$ cat config.mk
export PLATFORM = ihp-sg13g2
export DESIGN_NAME = ram_dumper
export DESIGN_NICKNAME = d
export VERILOG_FILES = /design/src/rtl/ram_dumper.sv
export SDC_FILE = /design/constraint.sdc
export NUM_CORES = 1
export LEC_CHECK = 0
export ABC_CLOCK_PERIOD_IN_PS = 2200
export BUFFER_PORTS_ARGS = -buffer_cell sg13g2_buf_2
export CORE_MARGIN = 20
export CORE_UTILIZATION = 50
export CTS_BUF_LIST = sg13g2_buf_8
export CTS_CLUSTER_DIAMETER = 100
export DETAILED_ROUTE_END_ITERATION = 10
export PLACE_DENSITY_LB_ADDON = 0.25
export SYNTH_ARGS = -nofsm -noshare
export SYNTH_HDL_FRONTEND = slang
export SYNTH_SLANG_ARGS = --single-unit
$ cat constraint.sdc
create_clock -name clk_i -period 2.2 [get_ports clk_i]
set_input_delay 0.22 -clock clk_i [delete_from_list [all_inputs] [get_ports clk_i]]
set_output_delay 0.22 -clock clk_i [all_outputs]
set_load 0.1 [all_outputs]
$ cat src/rtl/ram_dumper.sv
// Streams a range of 32-bit RAM words out of a UART TX line, LSB byte first.
// Words are fetched one at a time from a wide, 1-cycle-latency read port.
module ram_dumper #(
    parameter int unsigned CLK_FREQ         = 50_000_000,
    parameter int unsigned BAUD_RATE        = 115200,
    parameter int unsigned RAM_DEPTH        = 32768,
    parameter int unsigned CACHE_LINE_WIDTH = 128
) (
    input  logic                         clk_i,
    input  logic                         rst_i,
    input  logic                         start_i,
    input  logic [$clog2(RAM_DEPTH)-1:0] base_addr_i,
    input  logic [15:0]                  word_count_i,
    output logic                         busy_o,
    output logic                         done_o,
    output logic [$clog2(RAM_DEPTH)-1:0] mem_addr_o,
    output logic                         mem_rd_en_o,
    input  logic [CACHE_LINE_WIDTH-1:0]  mem_rdata_i,
    output logic                         uart_tx_o
);
    localparam int unsigned WORD_WIDTH   = 32;
    localparam int unsigned AW           = $clog2(RAM_DEPTH);
    localparam int unsigned CLKS_PER_BIT = CLK_FREQ / BAUD_RATE;
    localparam int unsigned CNT_W        = (CLKS_PER_BIT > 1) ? $clog2(CLKS_PER_BIT) : 1;
    localparam int unsigned OFF_W        = $clog2(CACHE_LINE_WIDTH);

    localparam logic [2:0] IDLE = 3'd0;
    localparam logic [2:0] RD   = 3'd1;
    localparam logic [2:0] CAP  = 3'd2;
    localparam logic [2:0] TX   = 3'd3;
    localparam logic [2:0] DONE = 3'd4;

    logic [2:0]            state_q, state_d;
    logic [AW-1:0]         addr_q, addr_d;
    logic [15:0]           remaining_q, remaining_d;
    logic [WORD_WIDTH-1:0] shift_q, shift_d;
    logic [CNT_W-1:0]      baud_q, baud_d;
    logic [3:0]            bit_q, bit_d;
    logic [1:0]            byte_q, byte_d;
    logic                  tx_q, tx_d;
    logic                  busy_q, busy_d;
    logic                  done_q, done_d;
    logic                  rd_en_q, rd_en_d;
    logic [AW-1:0]         mem_addr_q, mem_addr_d;
    logic [OFF_W-1:0]      lane_off;

    // Bit offset of the addressed 32-bit lane within the fetched line
    assign lane_off = OFF_W'({addr_q[1:0], 5'b00000});

    always_ff @(posedge clk_i or posedge rst_i) begin
        if (rst_i) begin
            state_q     <= IDLE;
            addr_q      <= '0;
            remaining_q <= '0;
            shift_q     <= '0;
            baud_q      <= '0;
            bit_q       <= '0;
            byte_q      <= '0;
            tx_q        <= 1'b1;
            busy_q      <= 1'b0;
            done_q      <= 1'b0;
            rd_en_q     <= 1'b0;
            mem_addr_q  <= '0;
        end else begin
            state_q     <= state_d;
            addr_q      <= addr_d;
            remaining_q <= remaining_d;
            shift_q     <= shift_d;
            baud_q      <= baud_d;
            bit_q       <= bit_d;
            byte_q      <= byte_d;
            tx_q        <= tx_d;
            busy_q      <= busy_d;
            done_q      <= done_d;
            rd_en_q     <= rd_en_d;
            mem_addr_q  <= mem_addr_d;
        end
    end

    always_comb begin
        state_d     = state_q;
        addr_d      = addr_q;
        remaining_d = remaining_q;
        shift_d     = shift_q;
        baud_d      = baud_q;
        bit_d       = bit_q;
        byte_d      = byte_q;
        tx_d        = tx_q;
        mem_addr_d  = mem_addr_q;

        case (state_q)
            IDLE: begin
                if (start_i) begin
                    if (word_count_i != 16'd0) begin
                        addr_d      = base_addr_i;
                        remaining_d = word_count_i;
                        state_d     = RD;
                    end else begin
                        state_d = DONE;
                    end
                end
            end
            RD: state_d = CAP;
            CAP: begin
                shift_d = mem_rdata_i[lane_off +: WORD_WIDTH];
                baud_d  = '0;
                bit_d   = 4'd0;
                byte_d  = 2'd0;
                tx_d    = 1'b0;
                state_d = TX;
            end
            TX: begin
                if (baud_q == CNT_W'(CLKS_PER_BIT - 1)) begin
                    baud_d = '0;
                    if (bit_q == 4'd9) begin
                        bit_d = 4'd0;
                        if (byte_q == 2'd3) begin
                            byte_d      = 2'd0;
                            tx_d        = 1'b1;
                            remaining_d = remaining_q - 16'd1;
                            addr_d      = (addr_q == AW'(RAM_DEPTH - 1)) ? '0 : addr_q + AW'(1);
                            state_d     = (remaining_d != 16'd0) ? RD : DONE;
                        end else begin
                            byte_d = byte_q + 2'd1;
                            tx_d   = 1'b0;
                        end
                    end else begin
                        // Data bits consume the shift register LSB-first; slot 0 is the start bit
                        if (bit_q != 4'd0) begin
                            shift_d = shift_q >> 1;
                        end
                        bit_d = bit_q + 4'd1;
                        tx_d  = (bit_q == 4'd8) ? 1'b1 : shift_d[0];
                    end
                end else begin
                    baud_d = baud_q + CNT_W'(1);
                end
            end
            DONE: state_d = IDLE;
            default: state_d = IDLE;
        endcase

        busy_d  = (state_d == RD) || (state_d == CAP) || (state_d == TX);
        done_d  = (state_d == DONE);
        rd_en_d = (state_d == RD);
        if (state_d == RD) begin
            mem_addr_d = addr_d;
        end
    end

    assign busy_o      = busy_q;
    assign done_o      = done_q;
    assign mem_rd_en_o = rd_en_q;
    assign mem_addr_o  = mem_addr_q;
    assign uart_tx_o   = tx_q;

endmodule

$ cat ihp-sg13g2_excerpts/config.mk
# Excerpt of ihp-sg13g2/config.mk
# The design's config.mk overrides what is set with ?=.
export DONT_USE_CELLS += \
sg13g2_lgcp_1 \
sg13g2_sighold \
sg13g2_slgcp_1 \
sg13g2_dfrbp_2
export IO_PLACER_V ?= Metal2
export IO_PLACER_H ?= Metal3
export MIN_ROUTING_LAYER    ?= Metal2
export MAX_ROUTING_LAYER    ?= Metal5
$ cat ihp-sg13g2_excerpts/tech.lef
# Excerpt of ihp-sg13g2/lef/sg13g2_tech.lef
LAYER Metal2
  TYPE ROUTING ;
  DIRECTION VERTICAL ;
  PITCH 0.48 ;
  WIDTH 0.20 ;
END Metal2
LAYER Metal3
  TYPE ROUTING ;
  DIRECTION HORIZONTAL ;
  PITCH 0.42 ;
  WIDTH 0.20 ;
END Metal3
LAYER Metal4
  TYPE ROUTING ;
  DIRECTION VERTICAL ;
  PITCH 0.48 ;
  WIDTH 0.20 ;
END Metal4
LAYER Metal5
  TYPE ROUTING ;
  DIRECTION HORIZONTAL ;
  PITCH 0.42 ;
  WIDTH 0.20 ;
END Metal5
# Excerpt of ihp-sg13g2/lef/sg13g2_stdcell.lef
SITE CoreSite
  CLASS CORE ;
  SIZE 0.48 BY 3.78 ;
END CoreSite
$ cat ihp-sg13g2_excerpts/setRC.tcl
# Excerpt of ihp-sg13g2/setRC.tcl
# Resistance in kohm and capacitance in pF, per um of wire. Final timing uses extracted values instead.
set_layer_rc -layer Metal2 -resistance 2.53519E-03 -capacitance 1.69121E-04
set_layer_rc -layer Metal3 -resistance 1.54329E-03 -capacitance 1.82832E-04
set_layer_rc -layer Metal4 -resistance 6.31424E-04 -capacitance 1.66454E-04
set_layer_rc -layer Metal5 -resistance 6.84051E-04 -capacitance 8.57431E-05
set_wire_rc -signal -resistance 2.07259E-03 -capacitance 1.73072E-04
set_wire_rc -clock -resistance 2.48603E-03 -capacitance 1.44812E-04
$ cat ihp-sg13g2_excerpts/cells.lib
/* An excerpt, not the whole library; the values are those that the flow read. Cells: for some kinds
   of gate, the type with the most instances after synthesis of the first run. Some cells of the
   worst setup path after layout of the first run are included. Delay tables are given for some arcs
   of that path. Where several tables fit an arc's edges, the slowest sets its delay; tables that
   set no delay on this path are left out. Other cells, attributes and tables are omitted. */
/* ihp-sg13g2/lib/sg13g2_stdcell_typ_1p20V_25C.lib */
library (sg13g2_stdcell_typ_1p20V_25C) {
  delay_model : table_lookup;
  capacitive_load_unit (1,pf);
  leakage_power_unit : "1pW";
  time_unit : "1ns";
  voltage_unit : "1V";
  nom_temperature : 25;
  nom_voltage : 1.2;
  operating_conditions (sg13g2_stdcell_typ_1p20V_25C) {
    process : 1;
    temperature : 25;
    voltage : 1.2;
  }
  lu_table_template (TIMING_DELAY_7x7ds1) {
    variable_1 : input_net_transition;
    variable_2 : total_output_net_capacitance;
  }
  cell (sg13g2_buf_4) {
    area : 14.5152;
    pin (X) {
      direction : "output";
      function : "A";
      timing () {
        related_pin : "A";
        timing_sense : positive_unate;
        timing_type : combinational;
        cell_rise (TIMING_DELAY_7x7ds1) {
          index_1 ("0.0186, 0.0966, 0.174, 0.3294, 0.6408, 1.263, 2.5074");
          index_2 ("0.001, 0.0936, 0.156, 0.2592, 0.432, 0.72, 1.2");
          values ( \
            "0.0708627, 0.146472, 0.190494, 0.262318, 0.382614, 0.582578, 0.915767", \
            "0.112562, 0.189354, 0.233147, 0.305124, 0.425221, 0.625319, 0.958699", \
            "0.142069, 0.221334, 0.264958, 0.336668, 0.456993, 0.657009, 0.989728", \
            "0.186016, 0.270647, 0.313167, 0.384914, 0.504516, 0.704125, 1.03711", \
            "0.250398, 0.343617, 0.387176, 0.458528, 0.576566, 0.774763, 1.10751", \
            "0.343592, 0.452729, 0.497676, 0.567669, 0.685707, 0.882699, 1.21466", \
            "0.476174, 0.609273, 0.659483, 0.731131, 0.84833, 1.04444, 1.3752" \
          );
        }
      }
    }
    pin (A) {
      direction : "input";
      capacitance : 0.00370215;
    }
  }
  cell (sg13g2_dfrbpq_1) {
    area : 48.9888;
    cell_leakage_power : 510.516;
    pin (Q) {
      direction : "output";
      function : "IQ";
    }
    pin (CLK) {
      direction : "input";
      capacitance : 0.00276968;
    }
    pin (D) {
      direction : "input";
      capacitance : 0.00141962;
    }
    pin (RESET_B) {
      direction : "input";
      capacitance : 0.00508666;
    }
    ff (IQ,IQN) {
      clear : "RESET_B'";
      clocked_on : "CLK";
      next_state : "D";
    }
  }
  cell (sg13g2_mux2_1) {
    area : 18.144;
    pin (X) {
      direction : "output";
      function : "(!S*A0)+(S*A1)";
      timing () {
        related_pin : "S";
        timing_sense : negative_unate;
        timing_type : combinational;
        when : "(A0 * !A1)";
        cell_fall (TIMING_DELAY_7x7ds1) {
          index_1 ("0.0186, 0.0966, 0.174, 0.3294, 0.6408, 1.263, 2.5074");
          index_2 ("0.001, 0.0234, 0.039, 0.0648, 0.108, 0.18, 0.3");
          values ( \
            "0.138607, 0.204684, 0.240811, 0.299048, 0.395457, 0.555442, 0.821987", \
            "0.171992, 0.237997, 0.274246, 0.332492, 0.428918, 0.58914, 0.855724", \
            "0.193266, 0.259153, 0.295551, 0.353757, 0.450214, 0.610351, 0.876965", \
            "0.223782, 0.289763, 0.326061, 0.384371, 0.480781, 0.640974, 0.90745", \
            "0.268417, 0.334422, 0.370815, 0.429111, 0.525507, 0.685743, 0.952196", \
            "0.330238, 0.396961, 0.433315, 0.491585, 0.588106, 0.748273, 1.01484", \
            "0.412935, 0.481315, 0.517845, 0.576458, 0.672935, 0.833431, 1.0999" \
          );
        }
      }
    }
    pin (A0) {
      direction : "input";
      capacitance : 0.00278055;
    }
    pin (A1) {
      direction : "input";
      capacitance : 0.00288461;
    }
    pin (S) {
      direction : "input";
      capacitance : 0.00505031;
    }
  }
  cell (sg13g2_nor2_1) {
    area : 7.2576;
    cell_leakage_power : 82.9235;
    pin (Y) {
      direction : "output";
      function : "!(A+B)";
    }
    pin (A) {
      direction : "input";
      capacitance : 0.00304068;
    }
    pin (B) {
      direction : "input";
      capacitance : 0.00291906;
    }
  }
  cell (sg13g2_o21ai_1) {
    area : 9.072;
    cell_leakage_power : 126.64;
    pin (Y) {
      direction : "output";
      function : "!((A1+A2)*B1)";
    }
    pin (A1) {
      direction : "input";
      capacitance : 0.00337155;
    }
    pin (A2) {
      direction : "input";
      capacitance : 0.0033406;
    }
    pin (B1) {
      direction : "input";
      capacitance : 0.00320963;
    }
  }
}
Word-level counts from Yosys, hierarchy flattened
Index checks and enable logic that the tools add are counted.
{"block": "totals", "elab_cells": 89, "in_bits": 162, "ff_bits": 100}
{"block": "op_classes", "n_reduce_logical": 13, "eq_ne": 19, "mux": 38, "addsub": 5, "n_shift": 1}
{"operator": "$shiftx 128x8->32", "count": 1}
{"operator": "$mux 32", "count": 3}
{"operator": "$mux 15", "count": 6}
{"operator": "$mux 16", "count": 5}
{"operator": "$pmux 32 s2", "count": 1}
{"operator": "$pmux 16 s2", "count": 1}
{"operator": "$reduce_bool 16->1", "count": 2}
{"operator": "$pmux 15 s2", "count": 1}
{"operator": "$mux 3", "count": 6}
{"operator": "$pmux 9 s2", "count": 1}
{"operator": "$sub 16x1->16 const B", "count": 1}
{"operator": "$add 15x1->15 const B", "count": 1}
{"operator": "$eq 15x15->1 const B", "count": 1}
{"operator": "$ne 2x2->1 const B", "count": 7}
{"operator": "$eq 3x2->1 const B", "count": 4}
{"operator": "$pmux 3 s4", "count": 1}
{"operator": "$add 9x1->9 const B", "count": 1}
{"operator": "$eq 9x9->1 const B", "count": 1}
{"operator": "$mux 9", "count": 1}
{"operator": "$eq 4x4->1 const B", "count": 2}
{"operator": "$mux 4", "count": 2}
{"operator": "$pmux 4 s2", "count": 1}
{"operator": "$eq 3x1->1 const B", "count": 2}
{"operator": "$mux 2", "count": 3}
{"operator": "other kinds (15)", "count": 21}

Depth between registers and ports, before layout
Gate-level depths: netlist of the first run.
{"block": "depth", "depth_word": 10, "mapped_depth": 10}

Worst setup path before layout of the first run
OpenSTA, ideal clock, no wires.
{"block": "synth_timing", "kind": "register to register", "startpoint": "register, netlist name done_o", "endpoint": "register mem_addr_q[0], in the netlist mem_addr_o[0]", "arrival_time_ns": 1.527, "period_less_slack_ns": 1.653, "setup_ns": 0.126, "slack_ns": 0.547, "path_stages_with_launch": 10, "cell_sequence": "dfrbpq_1 > buf_1 > nand3b_1 > buf_1 > nor4_2 > nand2_2 > o21ai_1 > buf_2 > buf_8 > mux2_1"}
{"item": "to (signal assigned)", "line_no": "76", "text": "mem_addr_q <= mem_addr_d;"}
{"item": "to (decl)", "line_no": "44", "text": "logic [AW-1:0] mem_addr_q, mem_addr_d;"}

Use of the excerpt's cells after synthesis of the first run
{"cell_type": "dfrbpq_1", "count": 99, "area_um2": 4849.9}
{"cell_type": "nor2_1", "count": 66, "area_um2": 479.0}
{"cell_type": "o21ai_1", "count": 57, "area_um2": 517.1}
{"cell_type": "mux2_1", "count": 21, "area_um2": 381.0}
{"cell_type": "buf_4", "count": 4, "area_um2": 58.1}
{"cell_type": "other types (28)", "count": 362, "area_um2": 4528.5}
{"cell_type": "all cells", "count": 609, "area_um2": 10813.6}

Slew, load and delay along the final worst setup path of the first run
Loads are pin plus wire capacitance. Wire resistance can move a delay away from a plain table lookup.
{"block": "layout_path_start", "kind": "register to register", "launch_clk_at_ns": 0.2276}
{"cell_type": "dfrbpq_1", "pins": "CLK->Q", "edges": "rise->fall", "wire_delay_in_ns": 0.0000, "input_slew_ns": 0.0326, "load_pF": 0.0314, "arc_delay_ns": 0.2335}
{"cell_type": "nand3b_1", "pins": "A_N->Y", "edges": "fall->fall", "wire_delay_in_ns": 0.0002, "input_slew_ns": 0.1016, "load_pF": 0.0133, "arc_delay_ns": 0.1848}
{"cell_type": "nor4_2", "pins": "A->Y", "edges": "fall->rise", "wire_delay_in_ns": 0.0002, "input_slew_ns": 0.1390, "load_pF": 0.0167, "arc_delay_ns": 0.2407}
{"cell_type": "nand2_2", "pins": "B->Y", "edges": "rise->fall", "wire_delay_in_ns": 0.0003, "input_slew_ns": 0.1987, "load_pF": 0.0113, "arc_delay_ns": 0.1040}
{"cell_type": "o21ai_1", "pins": "A2->Y", "edges": "fall->rise", "wire_delay_in_ns": 0.0001, "input_slew_ns": 0.0650, "load_pF": 0.0523, "arc_delay_ns": 0.4359}
{"cell_type": "buf_4", "pins": "A->X", "edges": "rise->rise", "wire_delay_in_ns": 0.0018, "input_slew_ns": 0.5313, "load_pF": 0.0340, "arc_delay_ns": 0.2599}
{"cell_type": "mux2_1", "pins": "S->X", "edges": "rise->fall", "wire_delay_in_ns": 0.0003, "input_slew_ns": 0.0678, "load_pF": 0.0041, "arc_delay_ns": 0.1687}
{"block": "layout_capture", "arrival_time_ns": 1.8579, "required_ns": 2.3088, "slack_ns": 0.4508}

==> summary.txt, run 1 <==
clk sink count - 99
sequential share of the synthesized area - 44.9%
clock latency on the worst-skew pair - 0.23 ns
Worst Path Max Fanout - 7
total wire length - 24.5 mm
Pwr per Cell Area - 370 nW/um^2
flops & latches, synth - 99
Cell Chain, Critical Path - nand3b_1, nor4_2, nand2_2, o21ai_1, buf_4, mux2_1
Pint - 3.71 mW
vias in the first global route - 5700
HP Class - in -> reg
first-pass iteration count of the detailed router - 4
H-tree levels - 4
layout cell share with drive strength beyond 1 - 25.4%
critical path's top delay family - simple AND/OR/NAND/NOR gates
fmax - 0.572 GHz
Post-CTS Setup Bufs - 0
Net Switching - 1.04 mW
Mapped Cells - 609
grt Metal2 use - 23.8%
setup TNS - 0 ns
prevailing post-synth register cell - dfrbpq_1
Synth-to-Final Area Change - 18.8%
Netlist cell types - 33
initial antenna violation count - 0
crit path launch type - flip-flop
worst hold path stage count - 3
worst rel slew slack - 78.8%
final instance area - 12800 um^2
TritonCTS Buffers - 17
pre-CTS setup slack - 0.420 ns
sequential share of power - 60.3%
die footprint - 35000 um^2
Rows - 38
post-DP HPWL - 20.1 mm
Slew Viols, Final - 0
RR Endpoint - mem_addr_o[11]
Initial Util - 51.3%
Post-Syn Area - 10800 um^2
setup ws final - 0.451 ns
clk_skew - 0.00509 ns
RSZ-0062 raised after global routing - false
worst hold start - word_count_i[0]
initial DRC count - 361
R2R Setup Slk - 0.45 ns
post-cts resize count - 0
Vias/cell - 6.56
GRT Util Overall - 9.49%
leak pwr - 594 nW
Logic pwr share - 17.9%
Core ar. - 21100 um^2
commonest non-fill, non-tap cells in the layout - buf_2, dfrbpq_1, buf_1
failing checks - fanout limit
DIE WIDTH - 187 um
Via Count - 5488
IO buf count - 180
antenna diode count - 0
Maximum Capacitance Violations - 0
global routing usage on Metal4 - 0.156%
cells on worst reg2reg path - 6
Sequential Area - 4850 um^2
FILL cells - 1092
clock share of power - 21.7%
number of nets in the layout - 987
most common cell after layout, fill and taps aside - buf_2
hold slack - 0.202 ns
Post-DP Area - 12400 um^2
PnR Total Power - 4.76 mW
synthesis warning total - 1
syn nets - 771
max-fanout violation count - 1
final hold violation count - 0
gr ovfl total - 0
Synth top area share - 44.9%
# DRC - 0
Hold EP - remaining_q[0]
CP peak stage delay - 0.44 ns
Setup Viol. Count Final - 0
post-synth top area cell - dfrbpq_1
final core occ - 60.9%
Worst Path Buf+Inv - 1
Peak VDD IR - 6.00 mV
IO Pins - 181
n_taps - 0
Crit-path slowest cell - o21ai_1
Worst R2R Start - done_o
Least-Margin Pin Slew - 0.531 ns
Non-Filler Instances - 836
register clock-pin slew on the reported worst setup and hold paths - 0.03 ns
syn avg cell area - 17.8 um^2
critical path capture point type - flip-flop
top cells by area, synth - dfrbpq_1, mux4_1, a22oi_1, o21ai_1, a21oi_1
Setup Crit Path Kind - reg -> reg
critical path arrival - 1.86 ns
Metal3 Use GR - 15.0%
busiest layer in global routing - Metal2
final period utilization - 79.5%
wire per inst - 29.3 um
Die Y - 187 um
Inst Count DP - 806
Data required, critical path - 2.31 ns
TritonCTS clock tree - built
Sw Ratio - 22.0%
Root Driver - buf_8
largest net degree at the start of global routing - 17
Max Buffers Root-to-Sink - 2
first-pass GRT wire length - 37.9 mm
area of the multi-input gates - 5190 um^2
Final min period - 1.75 ns
Hold-fix buffers, CTS - 0
status - finished with violations
Placer Congestion - 0.641
post-route ant nets - 0
## metal layers
metal	up-vias	wire length (um)	share of wire [%]
Metal1	2790	-	-
Metal2	2563	12800	52
Metal3	135	11000	45
Metal4	0	771	3.1
Metal5	-	0	0
## final cells by class
class | count | area share (%)
Inverter | 28 | 1.19
Clock inverter | 13 | 0.551
Multi-Input combinational cell | 426 | 40.4
Clock buffer | 17 | 3.12
Timing Repair Buffer | 253 | 17.0
Sequential cell | 99 | 37.8
## flip-flops by register name (all words and copies together), names as in the netlist
| signal | count |
|---|---|
| remaining_q | 16 |
| uart_tx_o | 1 |
| byte_q | 2 |
| done_o | 1 |
| busy_o | 1 |
| mem_addr_o | 15 |
| state_q | 2 |
| mem_rd_en_o | 1 |
| addr_q | 15 |
| baud_q | 9 |
| bit_q | 4 |
| shift_q | 32 |
## logic make-up after synthesis
logic type | share of synthesized area, %
buffers and inverters | 7.16
multiplexers | 14.8
AO/OA/AOI/OAI | 16.2
flip-flops | 44.9
AND/OR/NAND/NOR | 16.1
XOR/XNOR | 0.940
## Yosys cell counts (all sizes together), types with 7 or more instances
cell type  instances
dfrbpq            99
nor2              66
o21ai             57
buf               56
a21oi             55
a22oi             55
mux4              32
inv               28
nand2             26
mux2              21
nor3              17
nor4              16
nand3             14
nand4             10
a21o               9
and2               7
nand2b             7
## worst min-delay path: cells and delay by family
family,cells,cell delay [ns]
buf+inv,1,0.07
simple gates,2,0.11
## power groups by stage
stage	sequential (mW)	combinational (mW)	clock, mW
detailed placement	2.89	0.851	0
floorplan	3.01	0.488	0
global route	2.89	0.922	1.12
CTS	2.87	0.856	1.05
global placement	2.88	0.826	0
finish	2.87	0.853	1.03
## worst max path at each step
stage                          from             end  cells after the start
floorplan                     rst_i       addr_q[0]                      1
global placement             done_o  mem_addr_o[13]                      6
detailed placement  word_count_i[9]  mem_addr_o[11]                      9
CTS                          done_o  mem_addr_o[11]                      6
global route             state_q[1]  mem_addr_o[11]                      6
finish                       done_o  mem_addr_o[11]                      6
(Power assumes the default switching activity.)
==> run 2: changes to the inputs <==
ABC_CLOCK_PERIOD_IN_PS = 1550   (was 2200)
clock period = 1.55 ns   (was 2.2 ns; I/O delays follow)
==> run 2 against run 1 <==
Effect of this change:
- the run still ends with fanout limit unresolved
- fmax increased by 20%
- die area unchanged
- global-route usage grew 0.18 points
- critical path type unchanged
- critical endpoint is now mem_addr_o[9]
==> summary.txt, run 2 (synthesized netlist as in run 1, its figures left out) <==
final period utilization - 94.3% (+15 points)
Non-Filler Instances - 872 (+4.3%)
IO Pins - 181 (unchanged)
largest net degree at the start of global routing - 17 (unchanged)
worst hold start - base_addr_i[10]
Pwr per Cell Area - 513 nW/um^2 (+38%)
Inst Count DP - 834 (+3.5%)
worst hold path stage count - 3 (unchanged)
Rows - 38 (unchanged)
Logic pwr share - 18.4% (+0.5 points)
setup TNS - 0 ns (unchanged)
Pint - 5.29 mW (+42%)
Largest regs - shift_q (32), remaining_q (16)
Sw Ratio - 21.9% (about the same)
crit path launch type - flip-flop
GRT Util Overall - 9.66% (+0.18 points)
layout cell share with drive strength beyond 1 - 27.2% (+1.8 points)
clock latency on the worst-skew pair - 0.23 ns (about the same)
critical path arrival - 1.58 ns (-0.28 ns)
register clock-pin slew on the reported worst setup and hold paths - 0.03 ns (about the same)
number of nets in the layout - 1023 (+3.6%)
sequential share of power - 59.9% (-0.4 points)
cells on worst reg2reg path - 7 (+1)
gr ovfl total - 0 (unchanged)
Final min period - 1.46 ns (-0.288 ns)
Core ar. - 21100 um^2 (unchanged)
HP Class - in -> reg
Setup Viol. Count Final - 0 (unchanged)
initial DRC count - 289 (-20%)
antenna diode count - 0 (unchanged)
failing checks - fanout limit
critical path capture point type - flip-flop
R2R Setup Slk - 0.09 ns (-0.36 ns)
worst rel slew slack - 84.9% (+6.1 points)
Max Buffers Root-to-Sink - 2 (unchanged)
Worst Path Max Fanout - 7 (unchanged)
Net Switching - 1.49 mW (+42%)
Vias/cell - 6.42 (-2.2%)
Setup Crit Path Kind - reg -> reg
max-fanout violation count - 1 (unchanged)
Maximum Capacitance Violations - 0 (unchanged)
TritonCTS Buffers - 17 (unchanged)
initial antenna violation count - 0 (unchanged)
fmax - 0.684 GHz (+20%)
final hold violation count - 0 (unchanged)
Slew Viols, Final - 0 (unchanged)
pre-CTS setup slack - -0.0840 ns (-0.504 ns)
Peak VDD IR - 14.0 mV (+130%)
n_taps - 0 (unchanged)
setup ws final - 0.0887 ns (-0.362 ns)
Hold-fix buffers, CTS - 0 (unchanged)
Initial Util - 51.3% (unchanged)
clk_skew - 0.0111 ns (+0.00606 ns)
max FFs per register - 32 (unchanged)
wire per inst - 28.9 um (-1.3%)
first-pass GRT wire length - 38.6 mm (+1.9%)
post-DP HPWL - 20.7 mm (+3.4%)
Synth-to-Final Area Change - 22.1%
total wire length - 25.2 mm (+2.9%)
TritonCTS clock tree - built
Placer Congestion - 0.641 (about the same)
Top reg by flops - shift_q
H-tree levels - 4 (unchanged)
Die Y - 187 um (unchanged)
status - finished with violations
post-route ant nets - 0 (unchanged)
IO buf count - 180 (unchanged)
hold slack - 0.152 ns (-0.0495 ns)
die footprint - 35000 um^2 (unchanged)
RR Endpoint - mem_addr_o[9]
# DRC - 0 (unchanged)
leak pwr - 578 nW (-2.7%)
DIE WIDTH - 187 um (unchanged)
first-pass iteration count of the detailed router - 5 (+1)
commonest non-fill, non-tap cells in the layout - buf_2, dfrbpq_1, buf_1
final instance area - 13200 um^2 (+2.8%)
Root Driver - buf_8
clock share of power - 21.7% (about the same)
vias in the first global route - 5886 (+3.3%)
Hold EP - addr_q[10]
Post-DP Area - 12700 um^2 (+2.3%)
Via Count - 5597 (+2.0%)
Data required, critical path - 1.67 ns (-0.64 ns)
most common cell after layout, fill and taps aside - buf_2
clk sink count - 99 (unchanged)
Worst R2R Start - bit_q[2]
Least-Margin Pin Slew - 0.379 ns (-0.152 ns)
run 2: per-stage QoR:
| stage | power [mW] | utilization [%] |
|---|---|---|
| floorplan | 4.95 | - |
| global placement | 5.28 | 60.0 |
| detailed placement | 5.33 | 60.0 |
| CTS | 6.80 | 62.2 |
| global route | 7.02 | 62.6 |
| finish | 6.77 | 62.6 |
run 2: worst max-delay path: stages (launching register included):
cell and delay [ns]:
dfrbpq_1 0.22, nand2b_2 0.17, or3_2 0.27, nor4_2 0.24, buf_1 0.16, a22oi_1 0.08
o21ai_1 0.08, mux2_1 0.12
run 2: how the worst max path moves through the flow:
stage	startpoint	endpoint	slack [ns]	cells after the start
after floorplan	done_o	mem_addr_o[0]	0.02	9
after global placement	word_count_i[2]	mem_addr_o[10]	-0.09	9
after detailed placement	word_count_i[2]	mem_addr_o[10]	-0.08	9
after CTS	state_q[1]	shift_q[23]	0.05	7
after global routing	addr_q[3]	mem_addr_o[7]	-0.006	7
final	bit_q[2]	mem_addr_o[9]	0.09	7
run 2: power groups by stage:
stage	logic, mW	clock network (mW)	registers [mW]
6_report	1.25	1.47	4.06
5_1_grt	1.35	1.58	4.09
4_1_cts	1.25	1.50	4.06
3_5_place_dp	1.24	0	4.09
3_3_place_gp	1.21	0	4.07
2_1_floorplan	0.692	0	4.25
run 2: metal layers:
| layer | vias to the layer above | global-route usage [%] | routed length, um |
|---|---|---|---|
| Metal1 | 2867 | - | - |
| Metal3 | 115 | 15.8 | 11400 |
| Metal2 | 2613 | 23.6 | 13300 |
| Metal5 | - | 0 | 3 |
| Metal4 | 2 | 0.104 | 530 |
run 2: area by class of cell:
type / count / area [um^2]
multi-input combinational: 426 / 5210
clock inverter: 13 / 70.8
timing repair buffer: 289 / 2530
sequential: 99 / 4850
clock buffer: 17 / 401
inverter: 28 / 154
fill: 1078 / 7890
run 2: repair_timing:
action,CTS,global route
gates resized for setup,0,5
setup buffers,0,8
endpoints found under the setup margin,0,37
==> run 3: changes to the inputs <==
--- a/config.mk
+++ b/config.mk
@@ -13,5 +13,6 @@
 export CTS_CLUSTER_DIAMETER = 100
 export DETAILED_ROUTE_END_ITERATION = 10
-export PLACE_DENSITY_LB_ADDON = 0.25
+export PLACE_DENSITY = 0.89
+export SETUP_SLACK_MARGIN = 0.3
 export SYNTH_ARGS = -nofsm -noshare
 export SYNTH_HDL_FRONTEND = slang
==> constraint.sdc (replaced) <==
create_clock -name clk_i -period 1.55 [get_ports clk_i]
set_input_delay 0.155 -clock clk_i [delete_from_list [all_inputs] [get_ports clk_i]]
set_output_delay 0.155 -clock clk_i [all_outputs]
set_load 0.02 [all_outputs]
==> run 3 against run 2 <==
Effect of this change:
- the flow finishes with violations (fanout limit, setup timing)
- critical path depth up 4
- total power up 0.92%
- die area unchanged
- register-to-register slack worse by 0.11 ns
- critical path type unchanged
- largest cell class unchanged
- largest power group unchanged
==> summary.txt, run 3 (synthesized netlist as in run 1, its figures left out) <==
Largest regs - shift_q (32), remaining_q (16)
IO Pins - 181 (unchanged)
Setup Crit Path Kind - reg -> reg
TritonCTS Buffers - 17 (unchanged)
Peak VDD IR - 13.9 mV (-0.85%)
PnR Total Power - 6.84 mW (+0.92%)
Inst Count DP - 823 (-1.3%)
HP Class - in -> reg
crit path launch type - flip-flop
Pwr per Cell Area - 478 nW/um^2 (-6.8%)
Metal4 wire len - 2.75 mm (+420%)
first-pass iteration count of the detailed router - 4 (-1)
gr ovfl total - 0 (unchanged)
worst rel slew slack - 89.7% (+4.8 points)
routed wl Metal3 - 12.1 mm (+5.8%)
max FFs per register - 32 (unchanged)
TritonCTS clock tree - built
commonest non-fill, non-tap cells in the layout - buf_2, buf_1, dfrbpq_1
Core ar. - 21100 um^2 (unchanged)
final period utilization - 101% (+7.1 points)
GRT Util Overall - 10.4% (+0.71 points)
Final min period - 1.57 ns (+0.110 ns)
Placer Congestion - 0.628 (-2.1%)
Synth-to-Final Area Change - 32.3%
DIE WIDTH - 187 um (unchanged)
pre-CTS setup slack - 0.0289 ns (+0.113 ns)
Die Y - 187 um (unchanged)
register clock-pin slew on the reported worst setup and hold paths - 0.03 ns (about the same)
Top reg by flops - shift_q
critical path arrival - 1.68 ns (+0.10 ns)
Initial Util - 51.3% (unchanged)
status - finished with violations
post-route ant nets - 0 (unchanged)
H-tree levels - 4 (unchanged)
failing checks - fanout limit, setup timing
die footprint - 35000 um^2 (unchanged)
largest net degree at the start of global routing - 17 (unchanged)
fmax - 0.636 GHz (-7.0%)
setup ws final - -0.0211 ns (-0.110 ns)
worst hold start - word_count_i[0]
Rows - 38 (unchanged)
worst setup path start - baud_q[2]
most common cell after layout, fill and taps aside - buf_2
final instance area - 14300 um^2 (+8.3%)
Post-DP Area - 12800 um^2 (+0.76%)
Setup Viol. Count Final - 2 (+2)
Vias/cell - 6.75 (+5.2%)
# DRC - 0 (unchanged)
RR Endpoint - baud_q[8]
final hold violation count - 0 (unchanged)
Via Count - 6201 (+11%)
wire per inst - 32.7 um (+13%)
Data required, critical path - 1.66 ns (about the same)
total wire length - 30.0 mm (+19%)
Worst R2R Start - baud_q[2]
clock latency on the worst-skew pair - 0.23 ns (about the same)
Non-Filler Instances - 918 (+5.3%)
Crit-path slowest cell - dfrbpq_2
clk_skew - 0.00877 ns (-0.00238 ns)
antenna diode count - 0 (unchanged)
cells on worst reg2reg path - 11 (+4)
worst hold path stage count - 3 (unchanged)
hold slack - 0.146 ns (-0.00630 ns)
leak pwr - 553 nW (-4.4%)
vias in the first global route - 5855 (-0.53%)
first-pass GRT wire length - 40.9 mm (+5.8%)
Maximum Capacitance Violations - 0 (unchanged)
Least-Margin Pin Slew - 0.259 ns (-0.121 ns)
initial antenna violation count - 0 (unchanged)
R2R Setup Slk - -0.02 ns (-0.11 ns)
Root Driver - buf_8
Crit path top cell by count - buf_1
Hold EP - remaining_q[0]
layout cell share with drive strength beyond 1 - 38.3% (+11 points)
RSZ-0062 raised after global routing - true
Worst Path Max Fanout - 4 (-3)
initial DRC count - 581 (+100%)
clk sink count - 99 (unchanged)
number of nets in the layout - 1069 (+4.5%)
max-fanout violation count - 1 (unchanged)
IO buf count - 180 (unchanged)
Slew Viols, Final - 0 (unchanged)
Hold-fix buffers, CTS - 0 (unchanged)
Max Buffers Root-to-Sink - 2 (unchanged)
CP peak stage delay - 0.21 ns (-0.06 ns)
n_taps - 0 (unchanged)
critical path capture point type - flip-flop
post-DP HPWL - 20.9 mm (+0.66%)
length of routed wiring on Metal2 - 15.2 mm (+14%)
Cell Chain, Critical Path - buf_1, buf_1, buf_1, buf_1, buf_1, nand3_1, nor3_2, and2_2, nand4_1, xor2_1, nor2_1
[run 3: layer usage]
metal / GRT usage, % / vias to the layer above / part of all wire (%)
Metal5: 0 / - / 0.053
Metal1: - / 2957 / -
Metal2: 27.0 / 2851 / 51
Metal3: 15.5 / 383 / 40
Metal4: 0.311 / 10 / 9.2
[run 3: worst max-delay path: cells and delay by family (launching register included)]
family                    cells  cell delay, ns
DFF                           1            0.21
xor gates and xnor gates      1            0.13
and+or+nand+nor               5            0.70
buffers and inverters         5            0.41
[run 3: stage by stage]
step	util, %	setup TNS [ns]
3_5_place_dp	60.5	0
3_3_place_gp	60.5	0
6_report	67.8	-0.0372
2_1_floorplan	-	0
4_1_cts	65.5	0
5_1_grt	67.8	-0.162
[run 3: timing repair]
action / CTS / global route
pin swaps: 22 / 24
gates resized for setup: 56 / 49
endpoints found under the setup margin: 82 / 88
setup buffers: 40 / 25
[run 3: worst max path at each step]
stage / endpoint / slack [ns] / depth (start not counted)
2_1_floorplan: mem_addr_o[0] / 0.19 / 8
3_3_place_gp: mem_addr_o[0] / 0.07 / 9
3_5_place_dp: mem_addr_o[5] / 0.03 / 9
4_1_cts: mem_addr_o[1] / 0.23 / 8
5_1_grt: baud_q[4] / -0.06 / 13
6_report: baud_q[8] / -0.02 / 11
[run 3: layout make-up]
cell class | count | area (um^2)
Clock buffer | 17 | 401
Multi-Input combinational cell | 426 | 5500
Fill cell | 904 | 6790
Clock inverter | 13 | 70.8
Sequential cell | 99 | 4870
Timing Repair Buffer | 335 | 3310
Inverter | 28 | 154
[run 3: power by group]
| group | total, mW | switching, mW | internal [mW] |
|---|---|---|---|
| combinational | 1.26 | 0.602 | 0.659 |
| clock | 1.48 | 0.654 | 0.825 |
| sequential | 4.10 | 0.196 | 3.90 |
| total | 6.84 | 1.45 | 5.38 |
